<file path="config.mk">
export PLATFORM = ihp-sg13g2
export DESIGN_NAME = dmem_port_arbiter
export DESIGN_NICKNAME = d
export VERILOG_FILES = /design/src/rtl/dmem_port_arbiter.sv
export SDC_FILE = /design/constraint.sdc
export NUM_CORES = 1
export LEC_CHECK = 0
export ABC_AREA = 1
export BUFFER_PORTS_ARGS = -buffer_cell sg13g2_buf_2
export CAP_MARGIN = 20
export CORE_ASPECT_RATIO = 2
export CORE_MARGIN = 20
export CORE_UTILIZATION = 53
export DETAILED_ROUTE_END_ITERATION = 6
export PLACE_DENSITY_LB_ADDON = 0.2
export SLEW_MARGIN = 40
export SYNTH_ARGS = -nofsm -noshare
export SYNTH_HDL_FRONTEND = slang
export SYNTH_SLANG_ARGS = --single-unit
export TNS_END_PERCENT = 30
</file>
<file path="constraint.sdc">
create_clock -name clk -period 2.35 [get_ports clk]
set_clock_uncertainty 0.15 [all_clocks]
set_input_delay 0.47 -clock clk [delete_from_list [all_inputs] [get_ports clk]]
set_output_delay 0.47 -clock clk [all_outputs]
set_load 0.03 [all_outputs]
</file>
<file path="src/rtl/dmem_port_arbiter.sv">
// Two-port arbiter in front of a single-port data memory: IDLE -> ACCESS -> RESP per access.
// Optional macro DMEM_ARB_RR_EN selects round-robin tie-breaking; without it port 0 always wins ties.
module dmem_port_arbiter #(
    parameter int DATA_W    = 32,
    parameter int ADDR_W    = 32,
    parameter int MEM_WORDS = 1024
) (
    input  logic              clk,
    input  logic              reset,
    input  logic              p0_req,
    input  logic              p0_we,
    input  logic [ADDR_W-1:0] p0_addr,
    input  logic [DATA_W-1:0] p0_wdata,
    output logic              p0_ack,
    output logic [DATA_W-1:0] p0_rdata,
    output logic              p0_err,
    input  logic              p1_req,
    input  logic              p1_we,
    input  logic [ADDR_W-1:0] p1_addr,
    input  logic [DATA_W-1:0] p1_wdata,
    output logic              p1_ack,
    output logic [DATA_W-1:0] p1_rdata,
    output logic              p1_err,
    output logic              mem_MemRead,
    output logic              mem_MemWrite,
    output logic [ADDR_W-1:0] mem_Address,
    output logic [DATA_W-1:0] mem_WriteData,
    input  logic [DATA_W-1:0] mem_ReadData
);

    typedef enum logic [1:0] {
        ST_IDLE   = 2'd0,
        ST_ACCESS = 2'd1,
        ST_RESP   = 2'd2
    } state_t;

    // One extra bit so the limit 4*MEM_WORDS is representable even when it equals 2**ADDR_W.
    localparam logic [ADDR_W:0] ADDR_LIMIT = (ADDR_W + 1)'(4 * MEM_WORDS);

    function automatic logic addr_err(input logic [ADDR_W-1:0] a);
        addr_err = (a[1:0] != 2'b00) || ({1'b0, a} >= ADDR_LIMIT);
    endfunction

    state_t              state_r;
    state_t              state_nx_s;
    logic                grant_s;
    logic                tie_grant_s;
    logic                sel_we_s;
    logic [ADDR_W-1:0]   sel_addr_s;
    logic [DATA_W-1:0]   sel_wdata_s;
    logic                we_r;
    logic                err_r;
    logic                port_r;
    logic [ADDR_W-1:0]   addr_r;
    logic [DATA_W-1:0]   wdata_r;
    logic [DATA_W-1:0]   rdata_r;

`ifdef DMEM_ARB_RR_EN
    logic                rr_last_r;

    // Remember the most recent winner so a tie goes to the other port.
    always_ff @(posedge clk) begin
        if (reset) begin
            rr_last_r <= 1'b1;
        end else if ((state_r == ST_IDLE) && (p0_req || p1_req)) begin
            rr_last_r <= grant_s;
        end else begin
            rr_last_r <= rr_last_r;
        end
    end

    assign tie_grant_s = ~rr_last_r;
`else
    assign tie_grant_s = 1'b0;
`endif

    // Next-state and winner selection.
    always_comb begin
        state_nx_s = state_r;
        grant_s    = 1'b0;
        case (state_r)
            ST_IDLE: begin
                if (p0_req && p1_req) begin
                    grant_s    = tie_grant_s;
                    state_nx_s = ST_ACCESS;
                end else if (p0_req || p1_req) begin
                    grant_s    = p1_req;
                    state_nx_s = ST_ACCESS;
                end else begin
                    state_nx_s = ST_IDLE;
                end
            end
            ST_ACCESS: state_nx_s = ST_RESP;
            ST_RESP:   state_nx_s = ST_IDLE;
            default:   state_nx_s = ST_IDLE;
        endcase
    end

    assign sel_we_s    = grant_s ? p1_we    : p0_we;
    assign sel_addr_s  = grant_s ? p1_addr  : p0_addr;
    assign sel_wdata_s = grant_s ? p1_wdata : p0_wdata;

    // State register, request latch and read-data capture.
    always_ff @(posedge clk) begin
        if (reset) begin
            state_r <= ST_IDLE;
            we_r    <= 1'b0;
            err_r   <= 1'b0;
            port_r  <= 1'b0;
            addr_r  <= {ADDR_W{1'b0}};
            wdata_r <= {DATA_W{1'b0}};
            rdata_r <= {DATA_W{1'b0}};
        end else begin
            state_r <= state_nx_s;
            case (state_r)
                ST_IDLE: begin
                    if (p0_req || p1_req) begin
                        we_r    <= sel_we_s;
                        err_r   <= addr_err(sel_addr_s);
                        port_r  <= grant_s;
                        addr_r  <= sel_addr_s;
                        wdata_r <= sel_wdata_s;
                    end else begin
                        we_r    <= we_r;
                    end
                end
                ST_ACCESS: begin
                    rdata_r <= (we_r || err_r) ? {DATA_W{1'b0}} : mem_ReadData;
                end
                default: begin
                    rdata_r <= rdata_r;
                end
            endcase
        end
    end

    // Output decode; a store is squashed by reset arriving in its ACCESS cycle.
    always_comb begin
        mem_MemRead   = 1'b0;
        mem_MemWrite  = 1'b0;
        mem_Address   = {ADDR_W{1'b0}};
        mem_WriteData = {DATA_W{1'b0}};
        p0_ack        = 1'b0;
        p0_err        = 1'b0;
        p0_rdata      = {DATA_W{1'b0}};
        p1_ack        = 1'b0;
        p1_err        = 1'b0;
        p1_rdata      = {DATA_W{1'b0}};
        case (state_r)
            ST_ACCESS: begin
                mem_MemRead   = ~we_r & ~err_r;
                mem_MemWrite  = we_r & ~err_r & ~reset;
                mem_Address   = addr_r;
                mem_WriteData = wdata_r;
            end
            ST_RESP: begin
                if (port_r) begin
                    p1_ack   = 1'b1;
                    p1_err   = err_r;
                    p1_rdata = rdata_r;
                end else begin
                    p0_ack   = 1'b1;
                    p0_err   = err_r;
                    p0_rdata = rdata_r;
                end
            end
            default: begin
                mem_MemRead = 1'b0;
            end
        endcase
    end

endmodule
</file>
# --- After elaboration in Yosys (flattened, before gate mapping) ---
# Index checks and enable logic that the tools add are counted.
totals:
  register_bits: 101
  out_inout_bits: 134
op_classes:
  order_cmp: 1
  eq_ne: 2
  muxes: 26
  bitwise: 6
  reduce_logical: 7
ops:
  columns: ["op", "n"]
  rows:
  - ["$mux W32", 9]
  - ["$ge A32 B13 Y1 const B", 1]
  - ["$mux W1", 16]
  - ["$pmux W2 S2", 1]
  - ["$and A1 B1 Y1", 3]
  - ["$logic_or A1 B1 Y1", 3]
  - ["$not A1 Y1", 3]
  - ["$eq A2 B1 Y1 const B", 1]
  - ["$eq A2 B2 Y1 const B", 1]
  - ["$logic_not A2 Y1", 1]
  - ["$reduce_and A2 Y1", 1]
  - ["$reduce_bool A2 Y1", 1]
  - ["$logic_and A1 B1 Y1", 1]

# --- Depth between registers and ports, before layout ---
# Gate-level depths: netlist (run 1).
depth:
  ltp_word: 7
  mapped_depth: 11
  mapped_depth_nobuf: 10

# --- Least setup slack after synthesis (run 1) ---
# Ideal clock, no wire load.
synth_path:
  path_kind: "input to output"
  from: "input reset"
  to: "output mem_MemWrite"
  arrival_ps: 1162
  path_slack_ps: 568
  cell_stages: 3
  n_path_buf: 2
  path_cell_list: "buf_1 buf_1 nor4_1"
synth_between:
  elab_chain_cells: 3
synth_lines:
  columns: ["item", "line_no", "text"]
  rows:
  - ["start, declared", "9", "input logic reset,"]
  - ["$not A1 Y1", "152", "mem_MemWrite = we_r & ~err_r & ~reset;"]
  - ["$and A1 B1 Y1", "152", null]
  - ["$mux W1", "149", "case (state_r)"]
  - ["end, declared", "25", "output logic mem_MemWrite,"]
# No other way between the ends.

# --- Final worst setup path (run 1) ---
layout_path:
  from: "register state_r[0]"
  to: "output p1_rdata[9]"
layout_between:
  elab_chain_cells: 2
layout_lines:
  columns: ["item", "line_no", "text"]
  rows:
  - ["start, declared", "44", "state_t state_r;"]
  - ["start signal, assigned", "114", "state_r <= state_nx_s;"]
  - ["$eq A2 B2 Y1", "149", null]
  - ["$mux W32", "149", null]
  - ["end, declared", "22", "output logic [DATA_W-1:0] p1_rdata,"]
# No other way between the ends.

==> flow_summary.json, run 1 <==
{
  "outcome": "complete, but fails checks",
  "violations": "fanout limit",
  "leakagePower_nw": 381.2,
  "seqPwrFrac_pct": 53.6,
  "mostFrequentLayoutCell": "buf_2",
  "cp-start-kind": "register",
  "cts_max_level": 4,
  "cts_tree": "done",
  "p_total_w": 0.004771,
  "r2r_cells": 8,
  "rows": 52,
  "vias_per_cell": 5.197,
  "final_cells": 1196,
  "clockBufferDepth": 2,
  "fanout_violations": 1,
  "intPower_w": 0.003813,
  "syn_area_um2": 10660,
  "fin_nets": 1353,
  "postCtsSetupRepairBufs": 0,
  "p_clk_share_pct": 32.4,
  "slew_violations": 0,
  "worst-path-max-fanout": 8,
  "min_path_type": "reg -> reg",
  "dr.pass1.iters": 5,
  "die_w_um": 140.3,
  "postCtsHoldBufs": 0,
  "grt_pass1_vias": 6228,
  "syn_avg_cell_area_um2": 14.56,
  "post_drt_wl_per_cell_um": 24.49,
  "ir_drop_mv": 9.461,
  "maxCapViolations": 0,
  "detail-route-antenna-nets": 0,
  "io_pins": 300,
  "hpwl_mm": 24.99,
  "grt_max_degree": 17,
  "critPathCaptureType": "primary output",
  "r2r_setup_slack_ns": 0.59,
  "drt_drc_violations_left": 0,
  "die_h_um": 240.5,
  "r2r-end": "wdata_r[19]$_SDFFE_PP0P_",
  "fp.dieArea_um2": 33740,
  "period_minus_slack_ns": 2.049,
  "seq_area_frac_synth_pct": 46.44,
  "vias": 6216,
  "grt_first_pass_wirelength_mm": 44.40,
  "wl_mm": 29.29,
  "postPlaceCellArea_um2": 14070,
  "core_um2": 19620,
  "cts_sinks": 101,
  "grt_overflow_total": 0,
  "hold_viol_final": 0,
  "max_freq_mhz": 488.1,
  "synth.ff_latch_count": 101,
  "critical_path.startpoint": "state_r[0]$_SDFF_PP0_",
  "fin_crit_sh_pct": 87.18,
  "post_cts_resized": 0,
  "drive_gt1_share_pct": 31.10,
  "swShare_pct": 20.06,
  "tightest_slew_ns": 0.3308,
  "grt_setup_unrepaired": "false",
  "tapCellCount": 0,
  "numCtsBuffers": 17,
  "cts-root-buf": "buf_8",
  "power_frac_comb_pct": 14.0,
  "power.density_nw_per_um2": 320.5,
  "r2r_start": "state_r[1]$_SDFF_PP0_",
  "grt_use_total_pct": 11.90,
  "gp_congestion": 0.6165,
  "antenna_found_initial": 0,
  "dpl.cell_count": 1168,
  "ys.warnings.count": 1,
  "drt_iter0_drc": 502,
  "design_area_um2": 14880,
  "crit_path_end": "p1_rdata[9]",
  "slew_headroom_pct": 86.81,
  "clk_pin_slew_worst_paths_ns": 0.03,
  "yosysUniqueCellTypes": 25,
  "clk_latency_ns": 0.30,
  "initial_core_util_pct": 54.30,
  "syn_inst": 732,
  "synthToLayoutAreaGrowth_pct": 39.67,
  "setup_viol": 0,
  "final_cell_mix": "305 x buf_2, 157 x nor2_1, 112 x inv_1",
  "timing.setup.tns_ns": 0,
  "crit_required_ns": 1.73,
  "p_sw_w": 0.0009568,
  "io_buffers": 299,
  "antennaDiodeCount": 0,
  "crit_arrival_ns": 1.43,
  "critPathKind": "reg -> out"
}
## sequential cells by signal, indices dropped and copies added (netlist names)
register  flops
wdata_r      32
rdata_r      32
addr_r       32
port_r        1
err_r         1
state_r       2
we_r          1
## through the flow
step	setup WS [ns]	hold slack (ns)	util (%)
after CTS	0.2977	0.1618	75.84
after global placement	0.4647	0.1479	71.72
after global routing	0.1385	0.1772	75.84
after detailed placement	0.4260	0.1535	71.72
after floorplan	0.5684	0.1359	-
final	0.3014	0.1565	75.84
## area by class of cell
cell class                 count  area (um2)
clock buffer                  17       749.3
inverter                     103       595.1
sequential                   101        4948
multi-input combinational    468        4378
clock inverter                11       59.88
timing repair buffer         395        3420
tie                          101       733.0
fill                         982        4741
## how the worst min path moves through the flow
stage,slack (ns),end,cells after the start,start
finish,0.16,wdata_r[8]$_SDFFE_PP0P_,2,wdata_r[8]$_SDFFE_PP0P_
global route,0.18,wdata_r[1]$_SDFFE_PP0P_,2,wdata_r[1]$_SDFFE_PP0P_
floorplan,0.14,addr_r[10]$_SDFFE_PP0P_,2,addr_r[10]$_SDFFE_PP0P_
detailed placement,0.15,wdata_r[8]$_SDFFE_PP0P_,2,wdata_r[8]$_SDFFE_PP0P_
global placement,0.15,wdata_r[30]$_SDFFE_PP0P_,2,wdata_r[30]$_SDFFE_PP0P_
CTS,0.16,wdata_r[8]$_SDFFE_PP0P_,2,wdata_r[8]$_SDFFE_PP0P_
## power groups by stage
stage / Clock (W) / Combinational [W] / Sequential, W
floorplan: 0 / 0.000442 / 0.00256
global placement: 0 / 0.000648 / 0.00257
detailed placement: 0 / 0.000660 / 0.00258
CTS: 0.00157 / 0.000665 / 0.00256
global route: 0.00162 / 0.000743 / 0.00256
finish: 0.00154 / 0.000670 / 0.00256
## cell usage after synthesis
cell type,count,area [um2]
nor2_1,157,1139
dfrbpq_1,101,4948
inv_1,101,549.8
nand2_1,73,529.8
a221oi_1,43,624.2
a21oi_2,40,580.6
a22oi_1,32,347.2
buf_1,30,217.7
nor2b_1,29,263.1
a21oi_1,26,235.9
o21ai_1,26,235.9
nand2b_1,19,172.4
buf_2,17,154.2
nand3_1,9,81.65
buf_16,5,226.8
nand3b_1,5,63.50
nor2_2,5,54.43
buf_4,4,58.06
buf_8,3,70.76
nand2_2,2,21.77
inv_16,1,34.47
inv_4,1,10.89
nor3_2,1,16.33
nor4_1,1,10.89
tiehi,1,7.258
## cell families after synthesis
logic type | Yosys count | share of synthesized area [%]
simple gates | 301 | 22.09
compound gates | 167 | 18.99
buf+inv | 162 | 12.41
flops | 101 | 46.44
other cells | 1 | 0.06812
## critical path, cell delays in order, from the launching register on
cell and delay (ns):
dfrbpq_1 0.19, nand2b_1 0.11, nor2b_1 0.13, inv_1 0.16
buf_1 0.16, buf_1 0.17, nor2_1 0.09, buf_2 0.13
## per-layer routing
layer / GRT usage, % / wire length (um)
Metal3: 18.34 / 13030
Metal5: 0 / 2
Metal4: 0.05482 / 970
Metal2: 30.59 / 15290
Power figures use the tool's default switching activity.
==> inputs of run 2 (changes only) <==
CORE_ASPECT_RATIO = not set   (was 2)
==> run 2 against run 1 <==
Compared with the run above: the run still ends with fanout limit unresolved; clock-buffer cell count stayed put; largest cell class unchanged; non-clock buffer count down 5; clock power barely moved; worst hold slack improved by 0.0025 ns; die area fell by 2.0%; flip-flop and latch count is the same; largest power group unchanged; maximum frequency up 1.7%; via count down 3.7%; cell count down 0.42%; critical path depth decreased by 1.
==> flow_summary.json, run 2 (synthesized netlist as in run 1, its figures left out) <==
{
  "detail-route-antenna-nets": 0,
  "post_drt_wl_per_cell_um": 24.07,
  "seqPwrFrac_pct": 53.4,
  "period_minus_slack_ns": 2.014,
  "max_freq_mhz": 496.6,
  "fin_nets": 1348,
  "fill_cells": 913,
  "cp-start-kind": "register",
  "mostFrequentLayoutCell": "buf_2",
  "postCtsHoldBufs": 0,
  "worst-path-max-fanout": 8,
  "ir_drop_mv": 4.946,
  "path_cells": "nand2b_1 -> buf_1 -> buf_1 -> buf_1 -> nor2_1 -> buf_2",
  "io_buffers": 299,
  "clockBufferDepth": 2,
  "vias_per_cell": 5.027,
  "post_cts_resized": 0,
  "tapCellCount": 0,
  "drt_iter0_drc": 345,
  "r2r_start": "state_r[1]$_SDFF_PP0_",
  "timing.setup.tns_ns": 0,
  "cts-root-buf": "buf_8",
  "vias": 5987,
  "path_common_cell": "buf_1",
  "antenna_found_initial": 0,
  "initial_core_util_pct": 55.30,
  "cts_tree": "done",
  "cts_max_level": 4,
  "hpwl_mm": 24.11,
  "drt_drc_violations_left": 0,
  "r2r_setup_slack_ns": 0.77,
  "final_cell_mix": "305 x buf_2, 157 x nor2_1, 112 x inv_1",
  "swShare_pct": 20.15,
  "gp_congestion": 0.6088,
  "cts_sinks": 101,
  "dr.pass1.iters": 4,
  "antennaDiodeCount": 0,
  "grt_first_pass_wirelength_mm": 43.19,
  "outcome": "complete, but fails checks",
  "hold_viol_final": 0,
  "clk_latency_ns": 0.29,
  "rows": 36,
  "critical_path.startpoint": "state_r[1]$_SDFF_PP0_",
  "slowest_stage": "nand2b_1",
  "slew_violations": 0,
  "critPathCaptureType": "primary output",
  "core_um2": 19270,
  "maxCapViolations": 0,
  "leakagePower_nw": 368.9,
  "post-route-util_pct": 77.26,
  "setup_viol": 0,
  "die_h_um": 181.8,
  "grt_setup_unrepaired": "false",
  "crit_required_ns": 1.73,
  "io_pins": 300,
  "grt_pass1_vias": 6362,
  "grt_overflow_total": 0,
  "power.density_nw_per_um2": 321.1,
  "postCtsSetupRepairBufs": 0,
  "die_w_um": 181.8,
  "drive_gt1_share_pct": 31.49,
  "wl_mm": 28.67,
  "intPower_w": 0.003817,
  "power_frac_comb_pct": 14.1,
  "violations": "fanout limit",
  "grt_max_degree": 17,
  "fin_crit_sh_pct": 85.69,
  "synthToLayoutAreaGrowth_pct": 39.71,
  "slew_headroom_pct": 86.67,
  "min_path_type": "reg -> reg",
  "reg.largest.list": "addr_r x32, rdata_r x32, wdata_r x32",
  "slowest_delay_ns": 0.22,
  "p_sw_w": 0.0009631,
  "tightest_slew_ns": 0.3342,
  "p_total_w": 0.004781,
  "critPathKind": "reg -> out",
  "crit_arrival_ns": 1.39,
  "clk_pin_slew_worst_paths_ns": 0.03,
  "fp.dieArea_um2": 33050,
  "fanout_violations": 1,
  "numCtsBuffers": 17,
  "p_clk_share_pct": 32.5,
  "hold_path_startpoint": "wdata_r[24]$_SDFFE_PP0P_",
  "grt_use_total_pct": 11.48
}
-- run 2: through the flow --
step | instance area, um2 | hold slack, ns | std cells | setup WS (ns)
floorplan | 11380 | 0.1359 | 832 | 0.5684
global placement | 14080 | 0.1497 | 1163 | 0.4372
detailed placement | 14080 | 0.1503 | 1163 | 0.3647
CTS | 14890 | 0.1593 | 1191 | 0.2948
global route | 14890 | 0.1803 | 1191 | 0.1850
finish | 14890 | 0.1590 | 1191 | 0.3362
-- run 2: layout make-up --
type	count	area, um2	area share [%]
tie	101	733.0	4.924
clock inverter	11	59.88	0.4022
inverter	103	595.1	3.998
sequential	101	4948	33.24
multi-input combinational	468	4378	29.41
clock buffer	17	749.3	5.033
timing repair buffer	390	3424	23.00
-- run 2: worst max-delay path: cells and delay by family (launching register included) --
kind | cells | cell delay (ns)
simple gates | 2 | 0.31
flops | 1 | 0.19
buf+inv | 4 | 0.60
-- run 2: metal layers --
| metal | part of all wire, % | GRT usage [%] | wire [um] |
|---|---|---|---|
| Metal2 | 54 | 29.21 | 15610 |
| Metal4 | 1.9 | 0.1757 | 535 |
| Metal5 | 0 | 0 | 0 |
| Metal3 | 44 | 17.85 | 12530 |
-- run 2: power groups by stage --
stage | clock, W | combinational, W | sequential (W)
global route | 0.00163 | 0.000747 | 0.00256
CTS | 0.00157 | 0.000670 | 0.00256
detailed placement | 0 | 0.000665 | 0.00257
floorplan | 0 | 0.000442 | 0.00256
finish | 0.00155 | 0.000672 | 0.00255
global placement | 0 | 0.000651 | 0.00257
-- run 2: path summary, 6_finish.rpt --
| kind | endpoint | depth (start not counted) |
|---|---|---|
| setup reg to reg | rdata_r[6]$_SDFFE_PP0P_ | 6 |
| hold reg to reg | wdata_r[24]$_SDFFE_PP0P_ | 2 |
| hold / removal | wdata_r[24]$_SDFFE_PP0P_ | 2 |
| setup / recovery | mem_WriteData[15] | 6 |
==> inputs of run 3 (changes only) <==
ABC_AREA = not set   (was 1)
==> run 3 against run 2 <==
Compared with the run above: the flow still finishes with violations (fanout limit); cell count fell by 7.3%; utilization decreased by 0.97 points; via count fell by 8.0%; clock-buffer cell count stayed put; synthesized cell count decreased by 11%; worst hold slack better by 0.0015 ns; register-to-register slack got worse by 0.04 ns; sequential share of layout area increased by 0.42 points; sequential power hardly changed; total power shrank 0.79%; critical path depth shrank 1; wire length fell by 3.9%; largest cell class unchanged; highest routed layer unchanged.
==> flow_summary.json, run 3 <==
{
  "violations": "fanout limit",
  "post_cts_resized": 0,
  "synth_area_leaders": "dfrbpq_1 46%, nor2_1 11%, and2_1 11%, mux2_1 8.5%, nor3_1 5.9%",
  "grt_max_degree": 17,
  "grt_first_pass_wirelength_mm": 41.16,
  "numCtsBuffers": 17,
  "cts_tree": "done",
  "fanout_violations": 1,
  "yosys-top-cells-count": "168 x nor2_1, 131 x and2_1, 101 x dfrbpq_1",
  "critPathKind": "reg -> out",
  "dr.pass1.iters": 4,
  "path_common_cell": "buf_2",
  "drive_gt1_share_pct": 31.16,
  "setup_viol": 0,
  "maxCapViolations": 0,
  "worst_slack_ns": 0.2030,
  "outcome": "complete, but fails checks",
  "slowest_delay_ns": 0.34,
  "detail-route-antenna-nets": 0,
  "path_cells": "nor2b_1 -> buf_2 -> buf_1 -> and2_1 -> buf_2",
  "slowest_stage": "nor2b_1",
  "postCtsHoldBufs": 0,
  "reg.largest.list": "addr_r x32, rdata_r x32, wdata_r x32",
  "synth-main-ff-cell": "dfrbpq_1",
  "drt_drc_violations_left": 0,
  "core_um2": 19270,
  "synthToLayoutAreaGrowth_pct": 37.98,
  "ys.warnings.count": 1,
  "max_freq_mhz": 465.8,
  "clk_latency_ns": 0.29,
  "rows": 36,
  "dp_slack_ns": 0.4310,
  "antennaDiodeCount": 0,
  "synth_top_cell_area_share_pct": 46.45,
  "design_area_um2": 14700,
  "power.density_nw_per_um2": 322.6,
  "seq_area_frac_synth_pct": 46.45,
  "min_path_type": "reg -> reg",
  "hold_viol_final": 0,
  "cts_max_level": 4,
  "gp_congestion": 0.6297,
  "leakagePower_nw": 385.8,
  "ir_drop_mv": 9.100,
  "fin_crit_sh_pct": 91.36,
  "synth_most_common_cell": "nor2_1",
  "grt_overflow_total": 0,
  "fill_cells": 889,
  "postPlaceCellArea_um2": 13890,
  "dpl.cell_count": 1076,
  "r2r_start": "state_r[0]$_SDFF_PP0_",
  "critical_path.startpoint": "state_r[0]$_SDFF_PP0_",
  "crit_buf_inv": 3,
  "antenna_found_initial": 0,
  "grt_setup_unrepaired": "false",
  "cts-root-buf": "buf_8",
  "tightest_slew_ns": 0.3312,
  "r2r_setup_slack_ns": 0.73,
  "initial_core_util_pct": 55.29,
  "mostFrequentLayoutCell": "buf_2",
  "crit_arrival_ns": 1.53,
  "syn_inst": 651,
  "fin_nets": 1261,
  "tapCellCount": 0,
  "grt_use_total_pct": 10.95,
  "worst-path-max-fanout": 8,
  "postCtsSetupRepairBufs": 0,
  "final_cells": 1104,
  "slew_headroom_pct": 86.79,
  "io_pins": 300,
  "post_drt_wl_per_cell_um": 24.95,
  "vias": 5507,
  "cpLargestDelayFamily": "buffers and inverters",
  "grt_pass1_vias": 5847,
  "cp-start-kind": "register",
  "yosysUniqueCellTypes": 28,
  "drt_iter0_drc": 264,
  "die_w_um": 181.8,
  "timing.setup.tns_ns": 0,
  "hpwl_mm": 23.04,
  "vias_per_cell": 4.988,
  "wl_mm": 27.55,
  "crit_required_ns": 1.73,
  "syn_avg_cell_area_um2": 16.37,
  "cp.depth": 5,
  "clk_pin_slew_worst_paths_ns": 0.03,
  "clockBufferDepth": 2,
  "r2r-end": "rdata_r[10]$_SDFFE_PP0P_",
  "io_buffers": 299,
  "critPathCaptureType": "primary output",
  "yosysTopAreaCell": "dfrbpq_1",
  "synth.ff_latch_count": 101,
  "cts_sinks": 101,
  "die_h_um": 181.8,
  "slew_violations": 0,
  "r2r_cells": 7,
  "final_cell_mix": "307 x buf_2, 168 x nor2_1, 131 x and2_1",
  "syn_area_um2": 10650,
  "crit_path_end": "mem_WriteData[9]",
  "period_minus_slack_ns": 2.147,
  "fp.dieArea_um2": 33040
}
==> run 3: changes by cell type after synthesis, moves of 42 or more <==
| cell | previous run | this run |
|---|---|---|
| nand2_1 | 73 | 0 |
| mux2_1 | 0 | 50 |
| nor3_1 | 0 | 69 |
| a221oi_1 | 43 | 1 |
| and2_1 | 0 | 131 |
| inv_1 | 101 | 2 |
==> run 3: how the worst min path moves through the flow <==
stage | startpoint | end | slack [ns] | cells past startpoint
2_1_floorplan | addr_r[1]$_SDFFE_PP0P_ | addr_r[1]$_SDFFE_PP0P_ | 0.13 | 2
3_5_place_dp | wdata_r[7]$_SDFFE_PP0P_ | wdata_r[7]$_SDFFE_PP0P_ | 0.15 | 2
5_1_grt | wdata_r[1]$_SDFFE_PP0P_ | wdata_r[1]$_SDFFE_PP0P_ | 0.18 | 2
3_3_place_gp | addr_r[1]$_SDFFE_PP0P_ | addr_r[1]$_SDFFE_PP0P_ | 0.15 | 2
6_report | wdata_r[7]$_SDFFE_PP0P_ | wdata_r[7]$_SDFFE_PP0P_ | 0.16 | 2
4_1_cts | wdata_r[7]$_SDFFE_PP0P_ | wdata_r[7]$_SDFFE_PP0P_ | 0.16 | 2
==> run 3: power by group <==
group	internal [W]	switching [W]	total, W
clock	0.00103	0.000512	0.00154
sequential	0.00252	0.0000529	0.00257
combinational	0.000285	0.000346	0.000631
total	0.00383	0.000910	0.00474
==> run 3: layout make-up <==
type                       count  area, um2  share of cell area, %
multi-input combinational    490       4866                  33.10
clock inverter                11      59.88                 0.4073
inverter                       3      21.77                 0.1481
clock buffer                  17      749.3                  5.097
tie                          101      733.0                  4.986
timing repair buffer         381       3322                  22.60
sequential                   101       4948                  33.66
==> run 3: per-layer routing <==
metal / global-route usage [%] / vias to the layer above / wire length, um
Metal2: 27.33 / 2418 / 14910
Metal4: 0 / 0 / 314
Metal1: - / 3038 / -
Metal3: 17.58 / 51 / 12330
Metal5: 0 / - / 0
==> run 3: cell families after synthesis <==
family          synth area share [%]
buf+inv                        7.818
compound gates                 3.667
flops                          46.45
other cells                  0.06813
simple gates                   30.86
mux                            11.14
==> run 3: per-stage QoR <==
step	power (W)	hold WS (ns)	utilization, %
6_report	0.004743	0.1606	76.29
5_1_grt	0.004895	0.1753	76.29
4_1_cts	0.004760	0.1614	76.29
3_5_place_dp	0.003211	0.1522	72.09
3_3_place_gp	0.003200	0.1483	72.09
2_1_floorplan	0.003023	0.1340	-
==> run 3: worst min-delay path: cells and delay by family (launching register included) <==
family / cells / cell delay, ns
AND/OR/NAND/NOR: 2 / 0.10
flip-flops: 1 / 0.18
